<file path="config.mk">
export PLATFORM = ihp-sg13g2
export DESIGN_NAME = sobel_8_flat
export DESIGN_NICKNAME = d
export VERILOG_FILES = /design/src/rtl/sobel_pkg.sv /design/src/rtl/sobel_if.sv /design/src/rtl/sobel_core.sv /design/src/rtl/sobel_8.sv /design/src/flat_wrapper.sv
export SDC_FILE = /design/constraint.sdc
export NUM_CORES = 1
export LEC_CHECK = 0
export ABC_CLOCK_PERIOD_IN_PS = 4500
export CAP_MARGIN = 15
export CORE_MARGIN = 20
export CORE_UTILIZATION = 43
export CTS_BUF_LIST = sg13g2_buf_4 sg13g2_buf_8 sg13g2_buf_16
export CTS_CLUSTER_SIZE = 4
export DETAILED_ROUTE_END_ITERATION = 10
export DONT_BUFFER_PORTS = 1
export HOLD_SLACK_MARGIN = 0.02
export MAX_ROUTING_LAYER = Metal4
export PLACE_DENSITY = 0.65
export SLEW_MARGIN = 5
export SYNTH_ARGS = -nofsm -noshare
export SYNTH_HDL_FRONTEND = slang
export SYNTH_SLANG_ARGS = --single-unit
</file>
<file path="constraint.sdc">
create_clock -name clk -period 4.5 [get_ports clk]
set_input_delay 0.225 -clock clk [delete_from_list [all_inputs] [get_ports clk]]
set_output_delay 0.225 -clock clk [all_outputs]
set_load 0.03 [all_outputs]
</file>
<file path="src/rtl/sobel_pkg.sv">
`default_nettype none
// +----------------------------------------------------------------------------+
// | sobel_pkg : shared constants, FSM encoding and helpers for sobel_8          |
// | Revision  : 1.0                                                            |
// +----------------------------------------------------------------------------+
package sobel_pkg;

    localparam int IMG_W_DEFAULT = 256;
    localparam int IMG_H_DEFAULT = 32;
    localparam int GRAD_W        = 11;
    localparam int PIX_W         = 8;
    localparam int CNT_W         = 15;

    typedef enum logic [1:0] {
        ST_IDLE  = 2'd0,
        ST_RUN   = 2'd1,
        ST_DRAIN = 2'd2,
        ST_DONE  = 2'd3
    } state_t;

    // Magnitude of a two's-complement gradient; |-1020| still fits in GRAD_W.
    function automatic logic [GRAD_W-1:0] abs_grad(input logic signed [GRAD_W-1:0] g);
        return g[GRAD_W-1] ? $unsigned(-g) : $unsigned(g);
    endfunction

endpackage
`default_nettype wire

</file>
<file path="src/rtl/sobel_if.sv">
`default_nettype none
// +----------------------------------------------------------------------------+
// | sobel_if : window-read and result-write port of the padded-frame stage     |
// | Revision : 1.0                                                             |
// +----------------------------------------------------------------------------+
interface sobel_if;
    import sobel_pkg::*;

    logic             rd;
    logic [PIX_W-1:0] pixelr1;
    logic [PIX_W-1:0] pixelr2;
    logic [PIX_W-1:0] pixelr3;
    logic [PIX_W-1:0] pixelr4;
    logic [PIX_W-1:0] pixelr5;
    logic [PIX_W-1:0] pixelr6;
    logic [PIX_W-1:0] pixelr7;
    logic [PIX_W-1:0] pixelr8;
    logic [PIX_W-1:0] pixelr9;
    logic             wr;
    logic [PIX_W-1:0] pixelw;

    modport master (
        output rd, wr, pixelw,
        input  pixelr1, pixelr2, pixelr3, pixelr4, pixelr5,
               pixelr6, pixelr7, pixelr8, pixelr9
    );

    modport slave (
        input  rd, wr, pixelw,
        output pixelr1, pixelr2, pixelr3, pixelr4, pixelr5,
               pixelr6, pixelr7, pixelr8, pixelr9
    );

endinterface
`default_nettype wire

</file>
<file path="src/rtl/sobel_core.sv">
`default_nettype none
// +----------------------------------------------------------------------------+
// | sobel_core : 3-stage |Gx|+|Gy| datapath, saturated to 8 bits               |
// | Build macro: SOBEL_THRESH_EN selects binarised output against thresh       |
// | Revision   : 1.0                                                           |
// +----------------------------------------------------------------------------+
module sobel_core
    import sobel_pkg::*;
(
    input  wire              clk,
    input  wire              rst,
    input  wire [PIX_W-1:0]  p1,
    input  wire [PIX_W-1:0]  p2,
    input  wire [PIX_W-1:0]  p3,
    input  wire [PIX_W-1:0]  p4,
    input  wire [PIX_W-1:0]  p5,
    input  wire [PIX_W-1:0]  p6,
    input  wire [PIX_W-1:0]  p7,
    input  wire [PIX_W-1:0]  p8,
    input  wire [PIX_W-1:0]  p9,
    input  wire              in_valid,
    input  wire [PIX_W-1:0]  thresh,
    output logic [PIX_W-1:0] pixelw,
    output logic             wr,
    output logic             pipe_empty
);

    logic signed [GRAD_W-1:0] w_gx;
    logic signed [GRAD_W-1:0] w_gy;
    logic signed [GRAD_W-1:0] r_gx;
    logic signed [GRAD_W-1:0] r_gy;
    logic                     r_v1;
    logic [GRAD_W-1:0]        r_mag;
    logic                     r_v2;
    logic [PIX_W-1:0]         w_sat;
    logic [PIX_W-1:0]         r_pix;
    logic                     r_wr;

    // The centre pixel p5 carries zero weight in both kernels.
    logic w_unused_p5;
    assign w_unused_p5 = ^p5;

    // Zero-extended sums wrap correctly into the signed GRAD_W result.
    assign w_gx = (GRAD_W'(p3) + (GRAD_W'(p6) << 1) + GRAD_W'(p9))
                - (GRAD_W'(p1) + (GRAD_W'(p4) << 1) + GRAD_W'(p7));
    assign w_gy = (GRAD_W'(p7) + (GRAD_W'(p8) << 1) + GRAD_W'(p9))
                - (GRAD_W'(p1) + (GRAD_W'(p2) << 1) + GRAD_W'(p3));

    always_ff @(posedge clk or posedge rst) begin
        if (rst) begin
            r_gx  <= '0;
            r_gy  <= '0;
            r_v1  <= 1'b0;
            r_mag <= '0;
            r_v2  <= 1'b0;
        end else begin
            r_v1 <= in_valid;
            if (in_valid) begin
                r_gx <= w_gx;
                r_gy <= w_gy;
            end
            r_v2  <= r_v1;
            r_mag <= abs_grad(r_gx) + abs_grad(r_gy);
        end
    end

    assign w_sat = (r_mag > GRAD_W'(255)) ? PIX_W'(255) : r_mag[PIX_W-1:0];

    always_ff @(posedge clk or posedge rst) begin
        if (rst) begin
            r_pix <= '0;
            r_wr  <= 1'b0;
        end else begin
            r_wr <= r_v2;
`ifdef SOBEL_THRESH_EN
            r_pix <= (w_sat >= thresh) ? {PIX_W{1'b1}} : '0;
`else
            r_pix <= w_sat;
`endif
        end
    end

`ifndef SOBEL_THRESH_EN
    logic w_unused_thresh;
    assign w_unused_thresh = ^thresh;
`endif

    assign pixelw = r_pix;
    assign wr     = r_wr;
    // Empty once the only remaining valid is the write now on the output.
    assign pipe_empty = ~(in_valid | r_v1 | r_v2);

endmodule
`default_nettype wire

</file>
<file path="src/rtl/sobel_8.sv">
`default_nettype none
// +----------------------------------------------------------------------------+
// | sobel_8 : frame sequencer around sobel_core (build macro SOBEL_THRESH_EN)  |
// | Revision: 1.0                                                              |
// +----------------------------------------------------------------------------+
module sobel_8
    import sobel_pkg::*;
#(
    parameter int IMG_W = IMG_W_DEFAULT,
    parameter int IMG_H = IMG_H_DEFAULT
) (
    input  wire             clk,
    input  wire             rst,
    input  wire             start,
    input  wire [PIX_W-1:0] thresh,
    sobel_if.master         bus,
    output logic            busy,
    output logic            done
);

    localparam logic [CNT_W-1:0] c_LAST_RD = CNT_W'(IMG_W * IMG_H - 1);

    state_t           r_state;
    state_t           w_state_nxt;
    logic [CNT_W-1:0] r_rd_cnt;
    logic             r_in_valid;
    logic             w_rd;
    logic             w_last_rd;
    logic             w_pipe_empty;
    logic             w_wr;
    logic [PIX_W-1:0] w_pixelw;

    assign w_last_rd = (r_rd_cnt == c_LAST_RD);

    always_ff @(posedge clk or posedge rst) begin
        if (rst) begin
            r_state <= ST_IDLE;
        end else begin
            r_state <= w_state_nxt;
        end
    end

    always_comb begin
        w_state_nxt = r_state;
        w_rd        = 1'b0;
        busy        = 1'b0;
        done        = 1'b0;
        case (r_state)
            ST_IDLE: begin
                if (start) w_state_nxt = ST_RUN;
            end
            ST_RUN: begin
                w_rd = 1'b1;
                busy = 1'b1;
                if (w_last_rd) w_state_nxt = ST_DRAIN;
            end
            ST_DRAIN: begin
                busy = 1'b1;
                if (w_pipe_empty) w_state_nxt = ST_DONE;
            end
            ST_DONE: begin
                done        = 1'b1;
                w_state_nxt = ST_IDLE;
            end
            default: w_state_nxt = ST_IDLE;
        endcase
    end

    // Counter only moves in RUN, so a start seen while busy cannot disturb it.
    always_ff @(posedge clk or posedge rst) begin
        if (rst) begin
            r_rd_cnt   <= '0;
            r_in_valid <= 1'b0;
        end else begin
            r_in_valid <= w_rd;
            if (r_state == ST_RUN && !w_last_rd) begin
                r_rd_cnt <= r_rd_cnt + 1'b1;
            end else begin
                r_rd_cnt <= '0;
            end
        end
    end

    sobel_core u_core (
        .clk        (clk),
        .rst        (rst),
        .p1         (bus.pixelr1),
        .p2         (bus.pixelr2),
        .p3         (bus.pixelr3),
        .p4         (bus.pixelr4),
        .p5         (bus.pixelr5),
        .p6         (bus.pixelr6),
        .p7         (bus.pixelr7),
        .p8         (bus.pixelr8),
        .p9         (bus.pixelr9),
        .in_valid   (r_in_valid),
        .thresh     (thresh),
        .pixelw     (w_pixelw),
        .wr         (w_wr),
        .pipe_empty (w_pipe_empty)
    );

    assign bus.rd     = w_rd;
    assign bus.wr     = w_wr;
    assign bus.pixelw = w_pixelw;

endmodule
`default_nettype wire

</file>
<file path="src/flat_wrapper.sv">
// flat-port wrapper written by rule: the top's interface ports become plain ports
module sobel_8_flat import sobel_pkg::*;
#(
    parameter int IMG_W = IMG_W_DEFAULT,
    parameter int IMG_H = IMG_H_DEFAULT
)
  (clk, rst, start, thresh, busy, done, bus_rd, bus_wr, bus_pixelw, bus_pixelr1, bus_pixelr2, bus_pixelr3, bus_pixelr4, bus_pixelr5, bus_pixelr6, bus_pixelr7, bus_pixelr8, bus_pixelr9);
  sobel_if bus_i ();
  input  wire clk;
  input  wire rst;
  input  wire start;
  input  wire [PIX_W-1:0] thresh;
  output logic busy;
  output logic done;
  output wire logic [$bits(bus_i.rd)-1:0] bus_rd;
  output wire logic [$bits(bus_i.wr)-1:0] bus_wr;
  output wire logic [$bits(bus_i.pixelw)-1:0] bus_pixelw;
  input wire logic [$bits(bus_i.pixelr1)-1:0] bus_pixelr1;
  input wire logic [$bits(bus_i.pixelr2)-1:0] bus_pixelr2;
  input wire logic [$bits(bus_i.pixelr3)-1:0] bus_pixelr3;
  input wire logic [$bits(bus_i.pixelr4)-1:0] bus_pixelr4;
  input wire logic [$bits(bus_i.pixelr5)-1:0] bus_pixelr5;
  input wire logic [$bits(bus_i.pixelr6)-1:0] bus_pixelr6;
  input wire logic [$bits(bus_i.pixelr7)-1:0] bus_pixelr7;
  input wire logic [$bits(bus_i.pixelr8)-1:0] bus_pixelr8;
  input wire logic [$bits(bus_i.pixelr9)-1:0] bus_pixelr9;
  assign bus_rd = bus_i.rd;
  assign bus_wr = bus_i.wr;
  assign bus_pixelw = bus_i.pixelw;
  assign bus_i.pixelr1 = bus_pixelr1;
  assign bus_i.pixelr2 = bus_pixelr2;
  assign bus_i.pixelr3 = bus_pixelr3;
  assign bus_i.pixelr4 = bus_pixelr4;
  assign bus_i.pixelr5 = bus_pixelr5;
  assign bus_i.pixelr6 = bus_pixelr6;
  assign bus_i.pixelr7 = bus_pixelr7;
  assign bus_i.pixelr8 = bus_pixelr8;
  assign bus_i.pixelr9 = bus_pixelr9;
  sobel_8 #(.IMG_W(IMG_W), .IMG_H(IMG_H)) u_core (.clk(clk), .rst(rst), .start(start), .thresh(thresh), .bus(bus_i), .busy(busy), .done(done));
endmodule
</file>
<file path="ihp-sg13g2_excerpts/config.mk">
# Some lines of ihp-sg13g2/config.mk
# A value set with ?= is a default, which the design's own settings replace.
export DONT_USE_CELLS += \
sg13g2_lgcp_1 \
sg13g2_sighold \
sg13g2_slgcp_1 \
sg13g2_dfrbp_2
export IO_PLACER_V ?= Metal2
export IO_PLACER_H ?= Metal3
export CORE_MARGIN ?= 17.5
export PLACE_DENSITY ?= 0.65
export MIN_ROUTING_LAYER    ?= Metal2
export MAX_ROUTING_LAYER    ?= Metal5
</file>
<file path="ihp-sg13g2_excerpts/tech.lef">
# Some lines of ihp-sg13g2/lef/sg13g2_tech.lef
LAYER Metal1
  TYPE ROUTING ;
  DIRECTION HORIZONTAL ;
  PITCH 0.42 ;
  WIDTH 0.16 ;
END Metal1
LAYER Metal2
  TYPE ROUTING ;
  DIRECTION VERTICAL ;
  PITCH 0.48 ;
  WIDTH 0.20 ;
END Metal2
LAYER Metal3
  TYPE ROUTING ;
  DIRECTION HORIZONTAL ;
  PITCH 0.42 ;
  WIDTH 0.20 ;
END Metal3
LAYER Metal4
  TYPE ROUTING ;
  DIRECTION VERTICAL ;
  PITCH 0.48 ;
  WIDTH 0.20 ;
END Metal4
LAYER Metal5
  TYPE ROUTING ;
  DIRECTION HORIZONTAL ;
  PITCH 0.42 ;
  WIDTH 0.20 ;
END Metal5
# Some lines of ihp-sg13g2/lef/sg13g2_stdcell.lef
SITE CoreSite
  CLASS CORE ;
  SIZE 0.48 BY 3.78 ;
END CoreSite
</file>
<file path="ihp-sg13g2_excerpts/setRC.tcl">
# Some lines of ihp-sg13g2/setRC.tcl
# Resistance in kohm and capacitance in pF, per um of wire. Final timing uses extracted values instead.
set_layer_rc -layer Metal2 -resistance 2.53519E-03 -capacitance 1.69121E-04
set_layer_rc -layer Metal3 -resistance 1.54329E-03 -capacitance 1.82832E-04
set_layer_rc -layer Metal4 -resistance 6.31424E-04 -capacitance 1.66454E-04
set_layer_rc -layer Metal5 -resistance 6.84051E-04 -capacitance 8.57431E-05
set_wire_rc -signal -resistance 2.07259E-03 -capacitance 1.73072E-04
set_wire_rc -clock -resistance 2.48603E-03 -capacitance 1.44812E-04
</file>
<file path="ihp-sg13g2_excerpts/cells.lib">
/* Parts of the Liberty data used for synthesis and timing (excerpt, values as in the source). It
   holds, for a selection of cell families, the type with the most total area after synthesis of the
   first run. Some cells of the worst setup path after synthesis of the first run are included.
   Delay tables are given for some arcs of that path. Where several tables fit an arc's edges, the
   slowest sets its delay; tables that set no delay on this path are left out. Further tables are
   examples, with their first few index points only. Other cells, attributes and tables are omitted.
   */
/* ihp-sg13g2/lib/sg13g2_stdcell_typ_1p20V_25C.lib */
library (sg13g2_stdcell_typ_1p20V_25C) {
  delay_model : table_lookup;
  capacitive_load_unit (1,pf);
  leakage_power_unit : "1pW";
  time_unit : "1ns";
  voltage_unit : "1V";
  nom_temperature : 25;
  nom_voltage : 1.2;
  operating_conditions (sg13g2_stdcell_typ_1p20V_25C) {
    process : 1;
    temperature : 25;
    voltage : 1.2;
  }
  lu_table_template (TIMING_DELAY_7x7ds1) {
    variable_1 : input_net_transition;
    variable_2 : total_output_net_capacitance;
  }
  power_lut_template (passive_POWER_7x1ds1) {
    variable_1 : input_transition_time;
  }
  cell (sg13g2_a21oi_1) {
    area : 9.072;
    cell_leakage_power : 114.477;
    pin (Y) {
      direction : "output";
      function : "!((A1*A2)+B1)";
    }
    pin (A1) {
      direction : "input";
      capacitance : 0.00301392;
      rise_capacitance : 0.00298592;
      fall_capacitance : 0.00304192;
    }
    pin (A2) {
      direction : "input";
      capacitance : 0.00304949;
      rise_capacitance : 0.00309582;
      fall_capacitance : 0.00300316;
    }
    pin (B1) {
      direction : "input";
      capacitance : 0.00287829;
      rise_capacitance : 0.0029488;
      fall_capacitance : 0.00280779;
    }
  }
  cell (sg13g2_a22oi_1) {
    area : 10.8486;
    pin (Y) {
      direction : "output";
      function : "!((A1*A2)+(B1*B2))";
      timing () {
        related_pin : "B2";
        timing_sense : negative_unate;
        timing_type : combinational;
        when : "(A1 * !A2)";
        cell_fall (TIMING_DELAY_7x7ds1) {
          index_1 ("0.0186, 0.0966, 0.174, 0.3294, 0.6408, 1.263, 2.5074");
          index_2 ("0.001, 0.0234, 0.039, 0.0648, 0.108, 0.18, 0.3");
          values ( \
            "0.0346027, 0.128508, 0.192537, 0.297978, 0.474808, 0.768829, 1.25867", \
            "0.0598503, 0.170419, 0.23514, 0.340913, 0.517417, 0.811947, 1.30177", \
            "0.0741788, 0.206527, 0.275347, 0.382694, 0.559502, 0.853616, 1.34394", \
            "0.0935818, 0.263053, 0.343488, 0.461037, 0.642365, 0.936887, 1.42612", \
            "0.1207, 0.346919, 0.449692, 0.590871, 0.795374, 1.10384, 1.59528", \
            "0.156251, 0.466003, 0.601299, 0.786018, 1.0386, 1.39681, 1.92503", \
            "0.202641, 0.623543, 0.812434, 1.06019, 1.39482, 1.84742, 2.47895" \
          );
        }
      }
    }
    pin (A1) {
      direction : "input";
      capacitance : 0.00310361;
      rise_capacitance : 0.00308057;
      fall_capacitance : 0.00312665;
    }
    pin (A2) {
      direction : "input";
      capacitance : 0.00309569;
      rise_capacitance : 0.00314706;
      fall_capacitance : 0.00304433;
    }
    pin (B1) {
      direction : "input";
      capacitance : 0.00303787;
      rise_capacitance : 0.00317505;
      fall_capacitance : 0.0029007;
    }
    pin (B2) {
      direction : "input";
      capacitance : 0.00301539;
      rise_capacitance : 0.00307879;
      fall_capacitance : 0.002952;
    }
  }
  cell (sg13g2_dfrbpq_1) {
    area : 48.9888;
    cell_leakage_power : 510.516;
    pin (Q) {
      direction : "output";
      function : "IQ";
    }
    pin (CLK) {
      direction : "input";
      capacitance : 0.00276968;
      rise_capacitance : 0.00296935;
      fall_capacitance : 0.00253673;
      internal_power () {
        rise_power (passive_POWER_7x1ds1) {
          index_1 ("0.0186, 0.0966, 0.174");
          values ( \
            "0.0110468, 0.0106605, 0.0106869" \
          );
        }
      }
    }
    pin (D) {
      direction : "input";
      capacitance : 0.00141962;
      rise_capacitance : 0.00140953;
      fall_capacitance : 0.00142972;
    }
    pin (RESET_B) {
      direction : "input";
      capacitance : 0.00508666;
      rise_capacitance : 0.00509659;
      fall_capacitance : 0.00507838;
    }
    ff (IQ,IQN) {
      clear : "RESET_B'";
      clocked_on : "CLK";
      next_state : "D";
    }
  }
  cell (sg13g2_nand4_1) {
    area : 10.8864;
    pin (Y) {
      direction : "output";
      function : "!(A*B*C*D)";
      timing () {
        related_pin : "D";
        timing_sense : negative_unate;
        timing_type : combinational;
        cell_fall (TIMING_DELAY_7x7ds1) {
          index_1 ("0.0186, 0.0966, 0.174, 0.3294, 0.6408, 1.263, 2.5074");
          index_2 ("0.001, 0.0234, 0.039, 0.0648, 0.108, 0.18, 0.3");
          values ( \
            "0.0829563, 0.26089, 0.383439, 0.585524, 0.924268, 1.4886, 2.429", \
            "0.108794, 0.289985, 0.412895, 0.615797, 0.954387, 1.51909, 2.45905", \
            "0.1265, 0.313436, 0.436884, 0.639755, 0.978807, 1.54337, 2.48389", \
            "0.15249, 0.354015, 0.480567, 0.684932, 1.02435, 1.58912, 2.53059", \
            "0.187634, 0.422377, 0.557601, 0.77073, 1.11463, 1.68012, 2.62139", \
            "0.228723, 0.531543, 0.685669, 0.918641, 1.28188, 1.86062, 2.80524", \
            "0.284925, 0.693449, 0.885356, 1.15815, 1.56272, 2.18255, 3.1595" \
          );
        }
      }
    }
    pin (A) {
      direction : "input";
      capacitance : 0.00287103;
      rise_capacitance : 0.00290247;
      fall_capacitance : 0.00283958;
    }
    pin (B) {
      direction : "input";
      capacitance : 0.00301034;
      rise_capacitance : 0.00310698;
      fall_capacitance : 0.00291369;
    }
    pin (C) {
      direction : "input";
      capacitance : 0.00302907;
      rise_capacitance : 0.00313842;
      fall_capacitance : 0.00291972;
    }
    pin (D) {
      direction : "input";
      capacitance : 0.00299934;
      rise_capacitance : 0.00312127;
      fall_capacitance : 0.00287742;
    }
  }
  cell (sg13g2_nor2_1) {
    area : 7.2576;
    cell_leakage_power : 82.9235;
    pin (Y) {
      direction : "output";
      function : "!(A+B)";
    }
    pin (A) {
      direction : "input";
      capacitance : 0.00304068;
      rise_capacitance : 0.00301218;
      fall_capacitance : 0.00306918;
    }
    pin (B) {
      direction : "input";
      capacitance : 0.00291906;
      rise_capacitance : 0.00299277;
      fall_capacitance : 0.00284534;
    }
  }
  cell (sg13g2_o21ai_1) {
    area : 9.072;
    cell_leakage_power : 126.64;
    pin (Y) {
      direction : "output";
      function : "!((A1+A2)*B1)";
      timing () {
        related_pin : "A2";
        timing_sense : negative_unate;
        timing_type : combinational;
        cell_rise (TIMING_DELAY_7x7ds1) {
          index_1 ("0.0186, 0.0966, 0.174, 0.3294, 0.6408, 1.263, 2.5074");
          index_2 ("0.001, 0.0234, 0.039, 0.0648, 0.108, 0.18, 0.3");
          values ( \
            "0.0584838, 0.216364, 0.323736, 0.501108, 0.797254, 1.29094, 2.11355", \
            "0.0878974, 0.251992, 0.359716, 0.537206, 0.834034, 1.32767, 2.1505", \
            "0.108542, 0.286795, 0.394957, 0.572486, 0.869307, 1.3633, 2.186", \
            "0.138326, 0.351492, 0.466028, 0.646014, 0.942668, 1.43697, 2.25916", \
            "0.182284, 0.454787, 0.590403, 0.787454, 1.09313, 1.58775, 2.4096", \
            "0.246029, 0.602823, 0.773941, 1.01491, 1.36082, 1.8818, 2.7062", \
            "0.341258, 0.812032, 1.03885, 1.34698, 1.78162, 2.39048, 3.28783" \
          );
        }
      }
    }
    pin (A1) {
      direction : "input";
      capacitance : 0.00337155;
      rise_capacitance : 0.00346418;
      fall_capacitance : 0.00327892;
    }
    pin (A2) {
      direction : "input";
      capacitance : 0.0033406;
      rise_capacitance : 0.00352754;
      fall_capacitance : 0.00315366;
    }
    pin (B1) {
      direction : "input";
      capacitance : 0.00320963;
      rise_capacitance : 0.00329962;
      fall_capacitance : 0.00311964;
    }
  }
  cell (sg13g2_xnor2_1) {
    area : 14.5152;
    cell_leakage_power : 194.767;
    pin (Y) {
      direction : "output";
      function : "!(A^B)";
    }
    pin (A) {
      direction : "input";
      capacitance : 0.00562179;
      rise_capacitance : 0.00565498;
      fall_capacitance : 0.0055886;
    }
    pin (B) {
      direction : "input";
      capacitance : 0.00508831;
      rise_capacitance : 0.00510961;
      fall_capacitance : 0.00506701;
    }
  }
}
</file>
==> Word-level counts from Yosys, hierarchy flattened <==
Index checks and enable logic that the tools add are counted.
{ "classes": {"order_cmp": 1, "addsub": 14, "bitwise_logic": 2, "reduce_logical": 5, "eq_ne": 7, "n_mux": 11} }
{ "op_table": {"columns": ["op", "count"], "rows": [
  ["$add A10 B8 Y11", 4],
  ["$add A8 B9 Y10", 4],
  ["$mux W11", 2],
  ["$neg A11 Y11", 2],
  ["$sub A11 B11 Y11", 2],
  ["$add A15 B1 Y15 const B", 1],
  ["$eq A15 B13 Y1 const B", 1],
  ["$mux W15", 1],
  ["$add A11 B11 Y11", 1],
  ["$gt A11 B8 Y1 const B", 1],
  ["$mux W8", 1],
  ["$pmux W2 S4", 1],
  ["$mux W2", 3],
  ["$eq A2 B2 Y1 const B", 2],
  ["$ne A2 B2 Y1 const B", 2],
  ["$mux W1", 3],
  ["$reduce_and A3 Y1", 1],
  ["$eq A2 B1 Y1 const B", 1],
  ["$logic_not A2 Y1", 1],
  ["$ne A2 B1 Y1 const B", 1],
  ["$or A1 B1 Y1", 2],
  ["$reduce_or A2 Y1", 1],
  ["$logic_and A1 B1 Y1", 1],
  ["$logic_not A1 Y1", 1]
]} }
{ "word_totals": {"register_bits": 62, "output_inout_bits": 12, "elab_cells": 50, "in_bits": 83} }

==> Logic depth before layout (Yosys ltp) <==
Gate-level depths: netlist of the first run.
{ "logic_depth": {"word_depth": 4, "ltp_mapped": 15, "ltp_nobuf": 12} }

==> Hierarchy <==
A second synthesis of the first run with hierarchy kept.
{ "unflattened": {"cells_unflattened": 969, "hier_area_um2": 12326.4} }
{ "by_module_without_submodules": {"columns": ["mod", "area_each_um2", "n_inst", "cells_per_inst"], "rows": [
  ["sobel_core", 10724.2, 1, 880],
  ["sobel_8", 1602.1, 1, 89]
]} }

==> Least setup slack after synthesis of the first run <==
Ideal clock, no wire load.
{ "synth_timing": {"path_kind": "input port to flip-flop", "start": "in bus_pixelr1[6]", "end": "reg u_core.u_core.r_gx[9]", "required_time_ps": 4370, "path_stages": 13, "arrival_time_ps": 1908, "setup_time_ps": 130, "slack_ps": 2462, "cell_sequence": "buf_2 xor2_1 xor2_1 a21oi_1 o21ai_1 nand4_1 xor2_1 a21oi_1 a221oi_1 and2_1 a221oi_1 a221oi_1 a22oi_1"} }
{ "synth_between": {"elab_chain_cells": 3} }
{ "synth_rtl": {"columns": ["item", "line_no", "rtl"], "rows": [
  ["start, declared", "flat_wrapper.sv:18", "input wire logic [$bits(bus_i.pixelr1)-1:0] bus_pixelr1;"],
  ["$add A8 B9 Y10", "sobel_core.sv:45", "- (GRAD_W'(p1) + (GRAD_W'(p4) << 1) + GRAD_W'(p7));"],
  ["$add A10 B8 Y11", "sobel_core.sv:45", null],
  ["$sub A11 B11 Y11", "sobel_core.sv:45", null],
  ["end signal, assigned", "sobel_core.sv:59", "r_gx <= w_gx;"],
  ["end, declared", "sobel_core.sv:30", "logic signed [GRAD_W-1:0] r_gx;"]
]} }
Every way passes these cells.
A chain may end at the register's enable or synchronous reset.

==> Worst setup path after layout of the first run <==
{ "layout_timing": {"start": "reg u_core.r_rd_cnt[0]", "end": "reg u_core.r_state[1]"} }
{ "layout_between": {"elab_chain_cells": 3} }
{ "layout_rtl": {"columns": ["item", "line_no", "rtl"], "rows": [
  ["start, declared", "sobel_8.sv:25", "logic [CNT_W-1:0] r_rd_cnt;"],
  ["start signal, assigned", "sobel_8.sv:77", "r_rd_cnt <= r_rd_cnt + 1'b1;"],
  ["$eq A15 B13 Y1", "sobel_8.sv:33", "assign w_last_rd = (r_rd_cnt == c_LAST_RD);"],
  ["$ne A2 B1 Y1 (no line)", null, null],
  ["$reduce_and A3 Y1 (no line)", null, null],
  ["end signal, assigned", "sobel_8.sv:39", "r_state <= w_state_nxt;"],
  ["end, declared", "sobel_8.sv:23", "state_t r_state;"]
]} }
Every way passes these cells.

==> Use of the excerpt's cells after synthesis of the first run <==
{ "synth_cells_by_type": {"columns": ["cell", "count", "area_um2"], "rows": [
  ["dfrbpq_1", 60, 2939.3],
  ["xnor2_1", 142, 2061.2],
  ["nor2_1", 125, 907.2],
  ["o21ai_1", 78, 707.6],
  ["a21oi_1", 75, 680.4],
  ["a22oi_1", 20, 217.0],
  ["nand4_1", 10, 108.9],
  ["other types (27)", 456, 4481.6],
  ["all cells", 966, 12103.1]
]} }

==> Worst setup path after synthesis of the first run, arc by arc <==
Ideal clock, no wire load.
{ "synth_path_start": {"path_kind": "input port to flip-flop", "port_arrival_ns": 0.2250} }
{ "synth_arcs": {"columns": ["cell", "arc", "edge_in_out", "input_slew_ns", "fanout", "load_cap_pF", "cell_delay_ns"], "rows": [
  ["buf_2", "A -> X", "rise -> rise", 0.0000, 6, 0.0250, 0.0838],
  ["xor2_1", "B -> X", "rise -> rise", 0.0612, 2, 0.0109, 0.1491],
  ["xor2_1", "B -> X", "rise -> rise", 0.1184, 8, 0.0259, 0.2572],
  ["a21oi_1", "B1 -> Y", "rise -> fall", 0.2402, 1, 0.0032, 0.0731],
  ["o21ai_1", "A2 -> Y", "fall -> rise", 0.0683, 1, 0.0031, 0.0926],
  ["nand4_1", "D -> Y", "rise -> fall", 0.0746, 2, 0.0101, 0.1749],
  ["xor2_1", "B -> X", "fall -> rise", 0.1522, 3, 0.0116, 0.1576],
  ["a21oi_1", "A1 -> Y", "rise -> fall", 0.1369, 1, 0.0029, 0.0883],
  ["a221oi_1", "B1 -> Y", "fall -> rise", 0.0584, 3, 0.0080, 0.1726],
  ["and2_1", "B -> X", "rise -> rise", 0.1695, 3, 0.0089, 0.1465],
  ["a221oi_1", "B1 -> Y", "rise -> fall", 0.0520, 2, 0.0061, 0.0818],
  ["a221oi_1", "B1 -> Y", "fall -> rise", 0.0956, 1, 0.0031, 0.1407],
  ["a22oi_1", "B2 -> Y", "rise -> fall", 0.1106, 1, 0.0014, 0.0646]
]} }
{ "synth_path_end": {"arrival_time_ns": 1.9076, "required_time_ns": 4.3699, "slack_ns": 2.4623} }

==> key figures, run 1 <==
Synth
  – Flops & latches, synth: 60
  – Synth Flop Type: dfrbpq_1
  – Post-Syn Area: 12100 um^2
  – Syn nets: 1049
  – Yosys Warn Count: 1
  – Syn avg cell area: 12.5 um^2
  – Synth unique cells: 34
  – Post-Synthesis Cells: 966
  – Sequential element share of the synthesized area: 0.243

Place
  – PortBufs: 0
  – HPWL after detailed placement: 15.8 mm
  – RePlAce Congestion: 0.651

Detailed routing
  – Via count of the routed design: 5846
  – Via density: 6.19
  – Metal4 Wirelength: 196 um
  – DRC: 0
  – Iter 0 DRT Violations: 301
  – Drt total wl: 19.3 mm
  – WL Metal3: 8.52 mm
  – Routed len/inst: 20.5 um
  – Pre-antenna DRT Iters: 4
  – Wire length on Metal2: 10.6 mm
  – Post-route ant nets: 0

Setup path
  – CP cell instances: nand3_1 -> nor2_1 -> and3_1 -> nand3_1 -> nor2_1 -> nand3_1 -> nor2_1 -> nand2_1 -> o21ai_1 -> buf_1 -> and2_1
  – Crit path max fanout: 7
  – Worst EP required: 4.68 ns
  – Startpoint types: flip-flop
  – Worst path slowest cell: o21ai_1
  – CP max stage delay: 0.27 ns
  – Worst setup EP type: flip-flop
  – WS Path Type: reg -> reg
  – Critical path data arrival time: 2.27 ns

Pwr
  – Logic pwr share: 0.443
  – P_sw: 1.02 mW
  – Clk pwr share: 0.223
  – Max VDD drop: 2830 uV
  – Power Density: 261 nW/um^2
  – Reg power frac: 0.334
  – Pint: 2.23 mW
  – Pleak: 981 nW
  – Sw Share: 0.313
  – Total power: 3.25 mW

Status
  – Failing checks: max-fanout violations
  – Status: finished with violations

Clock tree
  – Num CTS Buffers: 17
  – Clock root buffer: buf_8
  – H-tree depth: 4
  – Reg clk slew, reported paths: 0.03 ns
  – CTS tree: built
  – Post-CTS sizing: 0
  – Clock Sinks: 60
  – Hold Buf Count CTS: 0
  – Deepest clock path buffer count: 2
  – Clock latency at the later pin of the worst-skew pair: 0.29 ns
  – Post-CTS Setup Repair Bufs: 0

Timing
  – Slew HR: 0.820
  – Final hold slack: 0.0858 ns
  – Final Hold Vio Count: 0
  – Setup TNS: 0 ns
  – Max Clock Skew: 0.0113 ns
  – Unrepaired setup endpoints after global routing: no
  – Endpoints failing setup: 0
  – Fmax: 0.477 GHz
  – Final Max Slew Viols: 0
  – Period utilisation layout: 0.466
  – Max-fanout violation count: 1
  – Tmin final: 2.10 ns
  – Slew @ Worst Pin: 0.452 ns

Global routing
  – Global-route wire length before repair: 32.4 mm
  – Vias in the first global route: 5813
  – Largest net degree at the start of global routing: 17
  – Remaining Overflow, GRT: 0
  – Gr usage total: 0.0849
  – Initial antenna violation count: 0

Layout
  – # fillers: 1692
  – Fin nets: 1025
  – Antenna diodes: 0
  – Register area: 2940 um^2
  – Multi-input gate area: 8420 um^2
  – Final Util: 0.458
  – Layout area overhead: 2.94%
  – Ratio of cells with drive above 1 in the final layout: 0.0265

Die
  – Core area: 27200 um^2
  – Starting Density: 0.445
  – Die Span Y: 208 um
  – Die W: 208 um
  – Tap cells: 0
  – Die area: 43200 um^2
  – Row count: 43
  – IO Count: 95

Worst hold path
  – Hold crit path type: in -> reg

Job
  – Max-cap violations: 0
-- power by group through the flow --
stage | sequential (mW) | clock [mW] | combinational, mW
5_1_grt | 1.10 | 0.761 | 1.62
2_1_floorplan | 1.06 | 0 | 1.29
6_report | 1.09 | 0.725 | 1.44
3_5_place_dp | 1.10 | 0 | 1.44
4_1_cts | 1.09 | 0.740 | 1.45
3_3_place_gp | 1.10 | 0 | 1.41
-- placed cells by master, fill, tap and decap left out, types with 26 or more instances in the layout --
master    count
xnor2_1     142
xor2_1       37
dfrbpq_1     60
nand2_1      84
nor2_1      125
o21ai_1      78
and2_1       29
or2_1        26
a21oi_1      75
inv_1        42
nand3_1      28
-- cell type report --
class,instances,share of cell area
repair buffers,17,0.00990
flip-flops and latches,60,0.236
multi-input cells,808,0.676
clock inverters,4,0.00175
inverters,38,0.0166
clock buffers,17,0.0601
-- per-stage QoR --
step                instances  area (um^2)  worst slack, ns
finish                    944        12500             2.40
global route              944        12500             2.14
CTS                       944        12500             2.36
detailed placement        923        11700             2.21
global placement          923        11700             2.24
floorplan                 966        12100             2.46
-- cells in the mapped netlist, types with 10 or more instances --
cell type | number | area, um^2
and2_1 | 29 | 263
nand3_1 | 28 | 254
a221oi_1 | 24 | 348
o21ai_1 | 78 | 708
nand2_1 | 84 | 610
nand4_1 | 10 | 109
xor2_1 | 37 | 537
a22oi_1 | 20 | 217
or2_1 | 26 | 236
nor3_1 | 22 | 200
nor2_1 | 125 | 907
inv_1 | 38 | 207
nand2b_1 | 24 | 218
nor2b_1 | 18 | 163
buf_1 | 44 | 319
a21o_1 | 20 | 254
a21oi_1 | 75 | 680
dfrbpq_1 | 60 | 2940
xnor2_1 | 142 | 2060
-- critical path, delay by kind of cell (launching register included) --
kind	cells	cell delay, ns
flip-flops	1	0.21
AND/OR/NAND/NOR	9	1.30
buffers and inverters	1	0.21
AO/OA/AOI/OAI	1	0.27
-- flip-flops by register name (all words and copies together), names as in the netlist --
| register | flops |
|---|---|
| u_core.r_rd_cnt | 15 |
| u_core.u_core.r_gx | 11 |
| u_core.r_state | 2 |
| u_core.u_core.wr | 1 |
| u_core.r_in_valid | 1 |
| u_core.u_core.r_v2 | 1 |
| u_core.u_core.r_gy | 10 |
| u_core.u_core.r_mag | 10 |
| u_core.u_core.pixelw | 8 |
| u_core.u_core.r_v1 | 1 |
-- kinds of logic (layout without fill, tap and decap cells) --
kind of cell | count (synthesis) | count (layout) | share of synthesized area
muxes | 9 | 9 | 0.0135
AOI/OAI and AO/OA | 219 | 219 | 0.185
xor gates and xnor gates | 179 | 179 | 0.215
DFF | 60 | 60 | 0.243
buffers and inverters | 98 | 76 | 0.0616
and+or+nand+nor | 401 | 401 | 0.283
-- routing by layer --
layer | global-route usage | vias to the layer above | share of wire
Metal1 | - | 3242 | -
Metal2 | 0.151 | 2549 | 0.55
Metal3 | 0.0991 | 55 | 0.44
Metal4 | 0 | 0 | 0.010
Metal5 | - | - | 0
-- path summary, 6_finish.rpt --
path	startpoint	end	slack, ns	depth (start not counted)
max in group asynchronous	rst	u_core.r_rd_cnt[2]$_DFF_PP0_	3.73	3
worst max register to register	u_core.r_rd_cnt[0]$_DFF_PP0_	u_core.r_state[1]$_DFFE_PP0P_	2.40	11
worst max-delay path	u_core.r_rd_cnt[0]$_DFF_PP0_	u_core.r_state[1]$_DFFE_PP0P_	2.40	11
worst min-delay path	start	u_core.r_state[0]$_DFFE_PP0P_	0.09	2
min in group asynchronous	rst	u_core.u_core.r_mag[9]$_DFF_PP0_	0.22	1
worst min register to register	u_core.u_core.r_v1$_DFF_PP0_	u_core.u_core.r_v2$_DFF_PP0_	0.20	0
(Power assumes the default switching activity.)
==> run 2: changes to the inputs <==
--- a/config.mk
+++ b/config.mk
@@ -5,7 +5,7 @@
 export SDC_FILE = /design/constraint.sdc
 export NUM_CORES = 1
 export LEC_CHECK = 0
-export ABC_CLOCK_PERIOD_IN_PS = 4500
+export ABC_CLOCK_PERIOD_IN_PS = 1700
 export CAP_MARGIN = 15
 export CORE_MARGIN = 20
 export CORE_UTILIZATION = 43
@@ -15,7 +15,7 @@
 export DONT_BUFFER_PORTS = 1
 export HOLD_SLACK_MARGIN = 0.02
 export MAX_ROUTING_LAYER = Metal4
-export PLACE_DENSITY = 0.65
+export PLACE_DENSITY = 0.67
 export SLEW_MARGIN = 5
 export SYNTH_ARGS = -nofsm -noshare
 export SYNTH_HDL_FRONTEND = slang
==> constraint.sdc (replaced) <==
create_clock -name clk -period 1.7 [get_ports clk]
set_input_delay 0.085 -clock clk [delete_from_list [all_inputs] [get_ports clk]]
set_output_delay 0.085 -clock clk [all_outputs]
set_load 0.03 [all_outputs]
==> run 2 against run 1 <==
Compared with the run above: the run ends with max-fanout violations, negative setup slack unresolved; clock skew fell by 0.0074 ns; sequential share of layout area decreased by 3.1 points; die area did not move; worst hold slack improved by 0.0056 ns; clock power rose to 2.6 times the previous value; cell count is 25% higher; setup slack got worse by 2.6 ns; largest power group unchanged.
==> key figures, run 2 (synthesis gave the netlist of run 1 again) <==
Status
  – Status: finished with violations
  – Failing checks: max-fanout violations, negative setup slack

Worst hold path
  – Hold crit path type: in -> reg

Layout
  – Antenna diodes: 0
  – Largest regs: u_core.r_rd_cnt: 15 flops, u_core.u_core.r_gx: 11 flops
  – Commonest non-fill, non-tap cells in the layout: buf_1, xnor2_1, nor2_1, nand2_1, o21ai_1
  – Fin nets: 1264
  – Design area: 14400 um^2
  – Layout area overhead: 18.6%
  – Ratio of cells with drive above 1 in the final layout: 0.0617
  – Most common cell after layout, fill and taps aside: buf_1
  – Largest register FFs: 15
  – Final Non-Filler Cells: 1183
  – Largest Register: u_core.r_rd_cnt

Timing
  – Final Hold Vio Count: 0
  – Period utilisation layout: 1.12
  – Fmax: 0.527 GHz
  – Max Clock Skew: 0.00383 ns
  – Final Max Slew Viols: 0
  – Slew HR: 0.820
  – Endpoints failing setup: 5
  – Slew @ Worst Pin: 0.451 ns
  – Final setup margin: -0.196 ns
  – Final hold slack: 0.0914 ns
  – Max-fanout violation count: 1
  – Tmin final: 1.90 ns
  – Unrepaired setup endpoints after global routing: yes

Setup path
  – Critical path data arrival time: 2.06 ns
  – Startpoint types: flip-flop
  – Crit path max fanout: 4
  – Worst setup EP type: flip-flop
  – WS Path Type: reg -> reg
  – Worst EP required: 1.86 ns

Detailed routing
  – Wire length on Metal2: 12.5 mm
  – Via density: 5.64
  – WL Metal3: 8.98 mm
  – Post-route ant nets: 0
  – Via count of the routed design: 6669
  – Metal4 Wirelength: 467 um
  – Drt total wl: 22.0 mm
  – Pre-antenna DRT Iters: 4
  – DRC: 0
  – Iter 0 DRT Violations: 275
  – Routed len/inst: 18.6 um

Place
  – Cells after DPL: 1107
  – HPWL after detailed placement: 17.4 mm
  – Placed cell area: 13100 um^2
  – RePlAce Congestion: 0.653
  – PortBufs: 0

Pwr
  – Power Density: 677 nW/um^2
  – Total power: 9.72 mW
  – Pleak: 872 nW
  – Max VDD drop: 17300 uV

Global routing
  – Initial antenna violation count: 0
  – Remaining Overflow, GRT: 0
  – Global-route wire length before repair: 36.2 mm
  – Vias in the first global route: 6551
  – Largest net degree at the start of global routing: 17
  – Gr usage total: 0.0949

Clock tree
  – Clock Sinks: 60
  – CTS tree: built
  – Reg clk slew, reported paths: 0.03 ns
  – Num CTS Buffers: 17
  – Clock latency at the later pin of the worst-skew pair: 0.29 ns
  – Clock root buffer: buf_8
  – Deepest clock path buffer count: 2
  – H-tree depth: 4

Die
  – Die Span Y: 208 um
  – Core area: 27200 um^2
  – Die area: 43200 um^2
  – Starting Density: 0.445
  – IO Count: 95
  – Row count: 43
  – Tap cells: 0
  – Die W: 208 um

Job
  – Max-cap violations: 0
==> run 2: cell types whose count changed in the layout (fill, tap and decap cells not counted), moves of 3 or more <==
| cell | change |
|---|---|
| dfrbpq_2 | +4 |
| buf_2 | +30 |
| nor2_2 | +3 |
| dfrbpq_1 | -4 |
| dlygate4sd3_1 | +3 |
| a21oi_1 | -4 |
| a21oi_2 | +4 |
| nor2_1 | -3 |
| buf_1 | +204 |
==> run 2: area by class of cell <==
type,instances,area (um^2)
Inverter,38,207
Timing Repair Buffer,256,1950
Clock buffer,17,749
Clock inverter,4,21.8
Sequential cell,60,2950
Multi-Input combinational cell,808,8480
Fill cell,1659,12900
==> run 2: worst max-delay path, cell delays in order (launching register included) <==
cell	delay [ns]
dfrbpq_2	0.20
buf_2	0.08
or2_1	0.08
nand3_1	0.14
buf_1	0.11
buf_1	0.07
buf_1	0.06
buf_1	0.06
buf_1	0.06
buf_1	0.07
buf_1	0.06
buf_1	0.06
buf_1	0.06
buf_1	0.06
buf_1	0.07
buf_1	0.06
buf_1	0.07
buf_1	0.07
buf_1	0.07
buf_1	0.07
buf_1	0.06
nand2_1	0.04
xnor2_1	0.09
==> run 2: metrics by stage <==
step                setup TNS [ns]  setup slack [ns]   util
floorplan                   -0.911            -0.164      -
global placement             -1.14            -0.146  0.481
detailed placement           -1.62            -0.176  0.481
CTS                        -0.0837           -0.0533  0.521
global route                 -1.53            -0.324  0.527
finish                      -0.571            -0.196  0.527
==> run 2: path summary, 6_finish.rpt <==
kind                                                   start                           endpoint  slack (ns)  depth (start not counted)
max                        u_core.u_core.r_gy[1]$_DFFE_PP0P_   u_core.u_core.r_mag[2]$_DFF_PP0_       -0.20                         22
min                                           bus_pixelr7[0]  u_core.u_core.r_gy[1]$_DFFE_PP0P_        0.09                          4
max reg2reg                u_core.u_core.r_gy[1]$_DFFE_PP0P_   u_core.u_core.r_mag[2]$_DFF_PP0_       -0.20                         22
min reg2reg                     u_core.u_core.r_v2$_DFF_PP0_         u_core.u_core.wr$_DFF_PP0_        0.20                          0
max in group asynchronous                                rst       u_core.u_core.r_v2$_DFF_PP0_        1.11                          3
min in group asynchronous                                rst  u_core.u_core.pixelw[3]$_DFF_PP0_        0.11                          1
==> run 2: metal layers <==
metal | track usage | vias up | part of all wire
Metal4 | 0.00239 | 0 | 0.021
Metal3 | 0.103 | 92 | 0.41
Metal2 | 0.177 | 2845 | 0.57
Metal5 | - | - | 0
Metal1 | - | 3732 | -
==> run 2: repair_timing <==
item / CTS / global route
hold buffers: 3 / 0
pin swaps: 12 / 40
endpoints found under the setup margin: 3 / 27
setup buffers: 36 / 18
hold endpoints to repair: 2 / 0
gates resized for setup: 6 / 15
==> run 2: report_power, final <==
| part | internal [mW] | switching, mW | total, mW |
|---|---|---|---|
| clock network | 1.41 | 0.503 | 1.91 |
| logic | 2.60 | 2.32 | 4.92 |
| registers | 2.64 | 0.236 | 2.88 |
==> run 3: changes to the inputs <==
--- a/config.mk
+++ b/config.mk
@@ -15,7 +15,7 @@
 export DONT_BUFFER_PORTS = 1
 export HOLD_SLACK_MARGIN = 0.02
 export MAX_ROUTING_LAYER = Metal4
-export PLACE_DENSITY = 0.67
+export PLACE_DENSITY = 0.58
 export SLEW_MARGIN = 5
 export SYNTH_ARGS = -nofsm -noshare
 export SYNTH_HDL_FRONTEND = slang
==> run 3 against run 2 <==
Compared with the run above: combinational power rose by 6.9%; sequential power is essentially flat; design area grew 1.5%; largest cell class unchanged; via count rose by 1.2%; critical path type unchanged; critical endpoint is now u_core.u_core.r_mag[10]$_DFF_PP0_; non-clock buffer count up 21; fmax up 1.1%; the run still ends with max-fanout violations, negative setup slack unresolved; worst hold slack worse by 0.062 ns; count of clock-buffer cells in the layout unchanged; first-iteration DRC count up 4.4%.
==> key figures, run 3 (synthesis gave the netlist of run 1 again) <==
Detailed routing
  – Iter 0 DRT Violations: 287
  – WL Metal3: 9.50 mm
  – DRC: 0
  – Wire length on Metal2: 12.7 mm
  – Via count of the routed design: 6750
  – Post-route ant nets: 0
  – Pre-antenna DRT Iters: 4
  – Metal4 Wirelength: 666 um
  – Via density: 5.61
  – Drt total wl: 22.8 mm
  – Routed len/inst: 19.0 um

Setup path
  – Startpoint types: flip-flop
  – Worst setup EP type: flip-flop
  – Crit path max fanout: 4
  – WS Path Type: reg -> reg
  – Reg2Reg Depth: 14
  – Critical path origin: u_core.u_core.r_gy[1]$_DFFE_PP0P_
  – Reg-to-reg endpoint: u_core.u_core.r_mag[10]$_DFF_PP0_
  – Critical path data arrival time: 2.05 ns
  – Reg-to-reg setup timing slack: -0.17 ns
  – Worst EP required: 1.87 ns
  – Critical Path End: u_core.u_core.r_mag[10]$_DFF_PP0_
  – RR Startpoint: u_core.u_core.r_gy[1]$_DFFE_PP0P_

Layout
  – Layout area overhead: 20.4%
  – Antenna diodes: 0
  – Design area: 14600 um^2
  – Largest Register: u_core.r_rd_cnt
  – Largest regs: u_core.r_rd_cnt: 15 flops, u_core.u_core.r_gx: 11 flops
  – Largest register FFs: 15
  – Fin nets: 1285
  – Ratio of cells with drive above 1 in the final layout: 0.0731
  – Most common cell after layout, fill and taps aside: buf_1
  – Commonest non-fill, non-tap cells in the layout: buf_1, xnor2_1, nor2_1, nand2_1, o21ai_1
  – Final Util: 0.535

Pwr
  – Power Density: 690 nW/um^2
  – Max VDD drop: 10600 uV
  – Pleak: 867 nW

Timing
  – Final Hold Vio Count: 0
  – Slew HR: 0.822
  – Setup TNS: -0.648 ns
  – Unrepaired setup endpoints after global routing: yes
  – Final Max Slew Viols: 0
  – Fmax: 0.533 GHz
  – Max Clock Skew: 0.0136 ns
  – Final hold slack: 0.0293 ns
  – Final setup margin: -0.175 ns
  – Endpoints failing setup: 6
  – Period utilisation layout: 1.10
  – Max-fanout violation count: 1
  – Tmin final: 1.87 ns
  – Slew @ Worst Pin: 0.446 ns

Die
  – Die area: 43200 um^2
  – IO Count: 95
  – Die W: 208 um
  – Core area: 27200 um^2
  – Die Span Y: 208 um
  – Starting Density: 0.445
  – Tap cells: 0
  – Row count: 43

Clock tree
  – CTS tree: built
  – Reg clk slew, reported paths: 0.03 ns
  – Clock root buffer: buf_8
  – Clock Sinks: 60
  – Num CTS Buffers: 17
  – Deepest clock path buffer count: 2
  – H-tree depth: 4
  – Clock latency at the later pin of the worst-skew pair: 0.30 ns

Place
  – Placed cell area: 13100 um^2
  – RePlAce Congestion: 0.647
  – Post-placement worst setup slack: -0.168 ns
  – PortBufs: 0
  – HPWL after detailed placement: 17.6 mm

Global routing
  – Vias in the first global route: 6692
  – Initial antenna violation count: 0
  – Largest net degree at the start of global routing: 17
  – Global-route wire length before repair: 37.6 mm
  – Remaining Overflow, GRT: 0
  – Gr usage total: 0.0995

Status
  – Failing checks: max-fanout violations, negative setup slack
  – Status: finished with violations

Worst hold path
  – Hold crit path type: in -> reg

Job
  – Max-cap violations: 0
-- run 3: changes by cell type in the layout (fill, tap and decap cells not counted), moves of 4 or more --
cell / delta
buf_1: +14
buf_2: +6
a21oi_1: -4
a21oi_2: +4
-- run 3: what timing repair did --
item,in CTS,in global routing
hold buffers,3,0
gates cloned,0,0
gates resized for setup,9,36
hold endpoints to repair,4,0
endpoints found under the setup margin,11,33
setup buffers,54,23
pin swaps,9,57
-- run 3: layer usage --
metal   track usage  vias to the layer above  share of wire
Metal5            -                        -              0
Metal4      0.00384                        0          0.029
Metal3        0.110                      109           0.42
Metal2        0.182                     2875           0.55
Metal1            -                     3766              -
-- run 3: area by class of cell --
class / count / area (um^2)
Fill cell: 1629 / 12700
Multi-Input combinational cell: 808 / 8510
Sequential cell: 60 / 2950
Timing Repair Buffer: 277 / 2130
Clock buffer: 17 / 749
Inverter: 38 / 207
Clock inverter: 4 / 21.8
-- run 3: critical path, stage by stage (launching register included) --
cell and delay (ns):
dfrbpq_2 0.21, xor2_1 0.11, o21ai_1 0.16, buf_1 0.11, nand3_1 0.07, a21o_1 0.14
o21ai_1 0.13, buf_2 0.11, a21oi_2 0.06, a221oi_1 0.09, o21ai_1 0.10, o21ai_1 0.15
a21o_1 0.17, nand2b_1 0.08, a22oi_1 0.04
-- run 3: where the power goes --
| group | switching (mW) | total [mW] | internal (mW) |
|---|---|---|---|
| sequential | 0.227 | 2.87 | 2.64 |
| combinational | 2.47 | 5.26 | 2.78 |
| clock | 0.514 | 1.93 | 1.41 |
-- run 3: worst min-delay path by stage --
stage,to,slack [ns],cells after the start,startpoint
floorplan,u_core.u_core.r_v1$_DFF_PP0_,0.19,0,u_core.r_in_valid$_DFF_PP0_
global placement,u_core.u_core.r_v2$_DFF_PP0_,0.20,0,u_core.u_core.r_v1$_DFF_PP0_
detailed placement,u_core.u_core.r_v2$_DFF_PP0_,0.20,0,u_core.u_core.r_v1$_DFF_PP0_
CTS,u_core.u_core.r_gy[1]$_DFFE_PP0P_,0.03,3,bus_pixelr1[1]
global route,u_core.u_core.r_gy[1]$_DFFE_PP0P_,0.02,3,bus_pixelr1[1]
finish,u_core.u_core.r_gy[1]$_DFFE_PP0P_,0.03,3,bus_pixelr1[1]
-- run 3: stage by stage --
step / cells / total power [mW]
after global placement: 1111 / 7.39
after floorplan: 966 / 6.28
after CTS: 1189 / 9.84
after global routing: 1204 / 10.8
after detailed placement: 1111 / 7.45
final: 1204 / 10.1
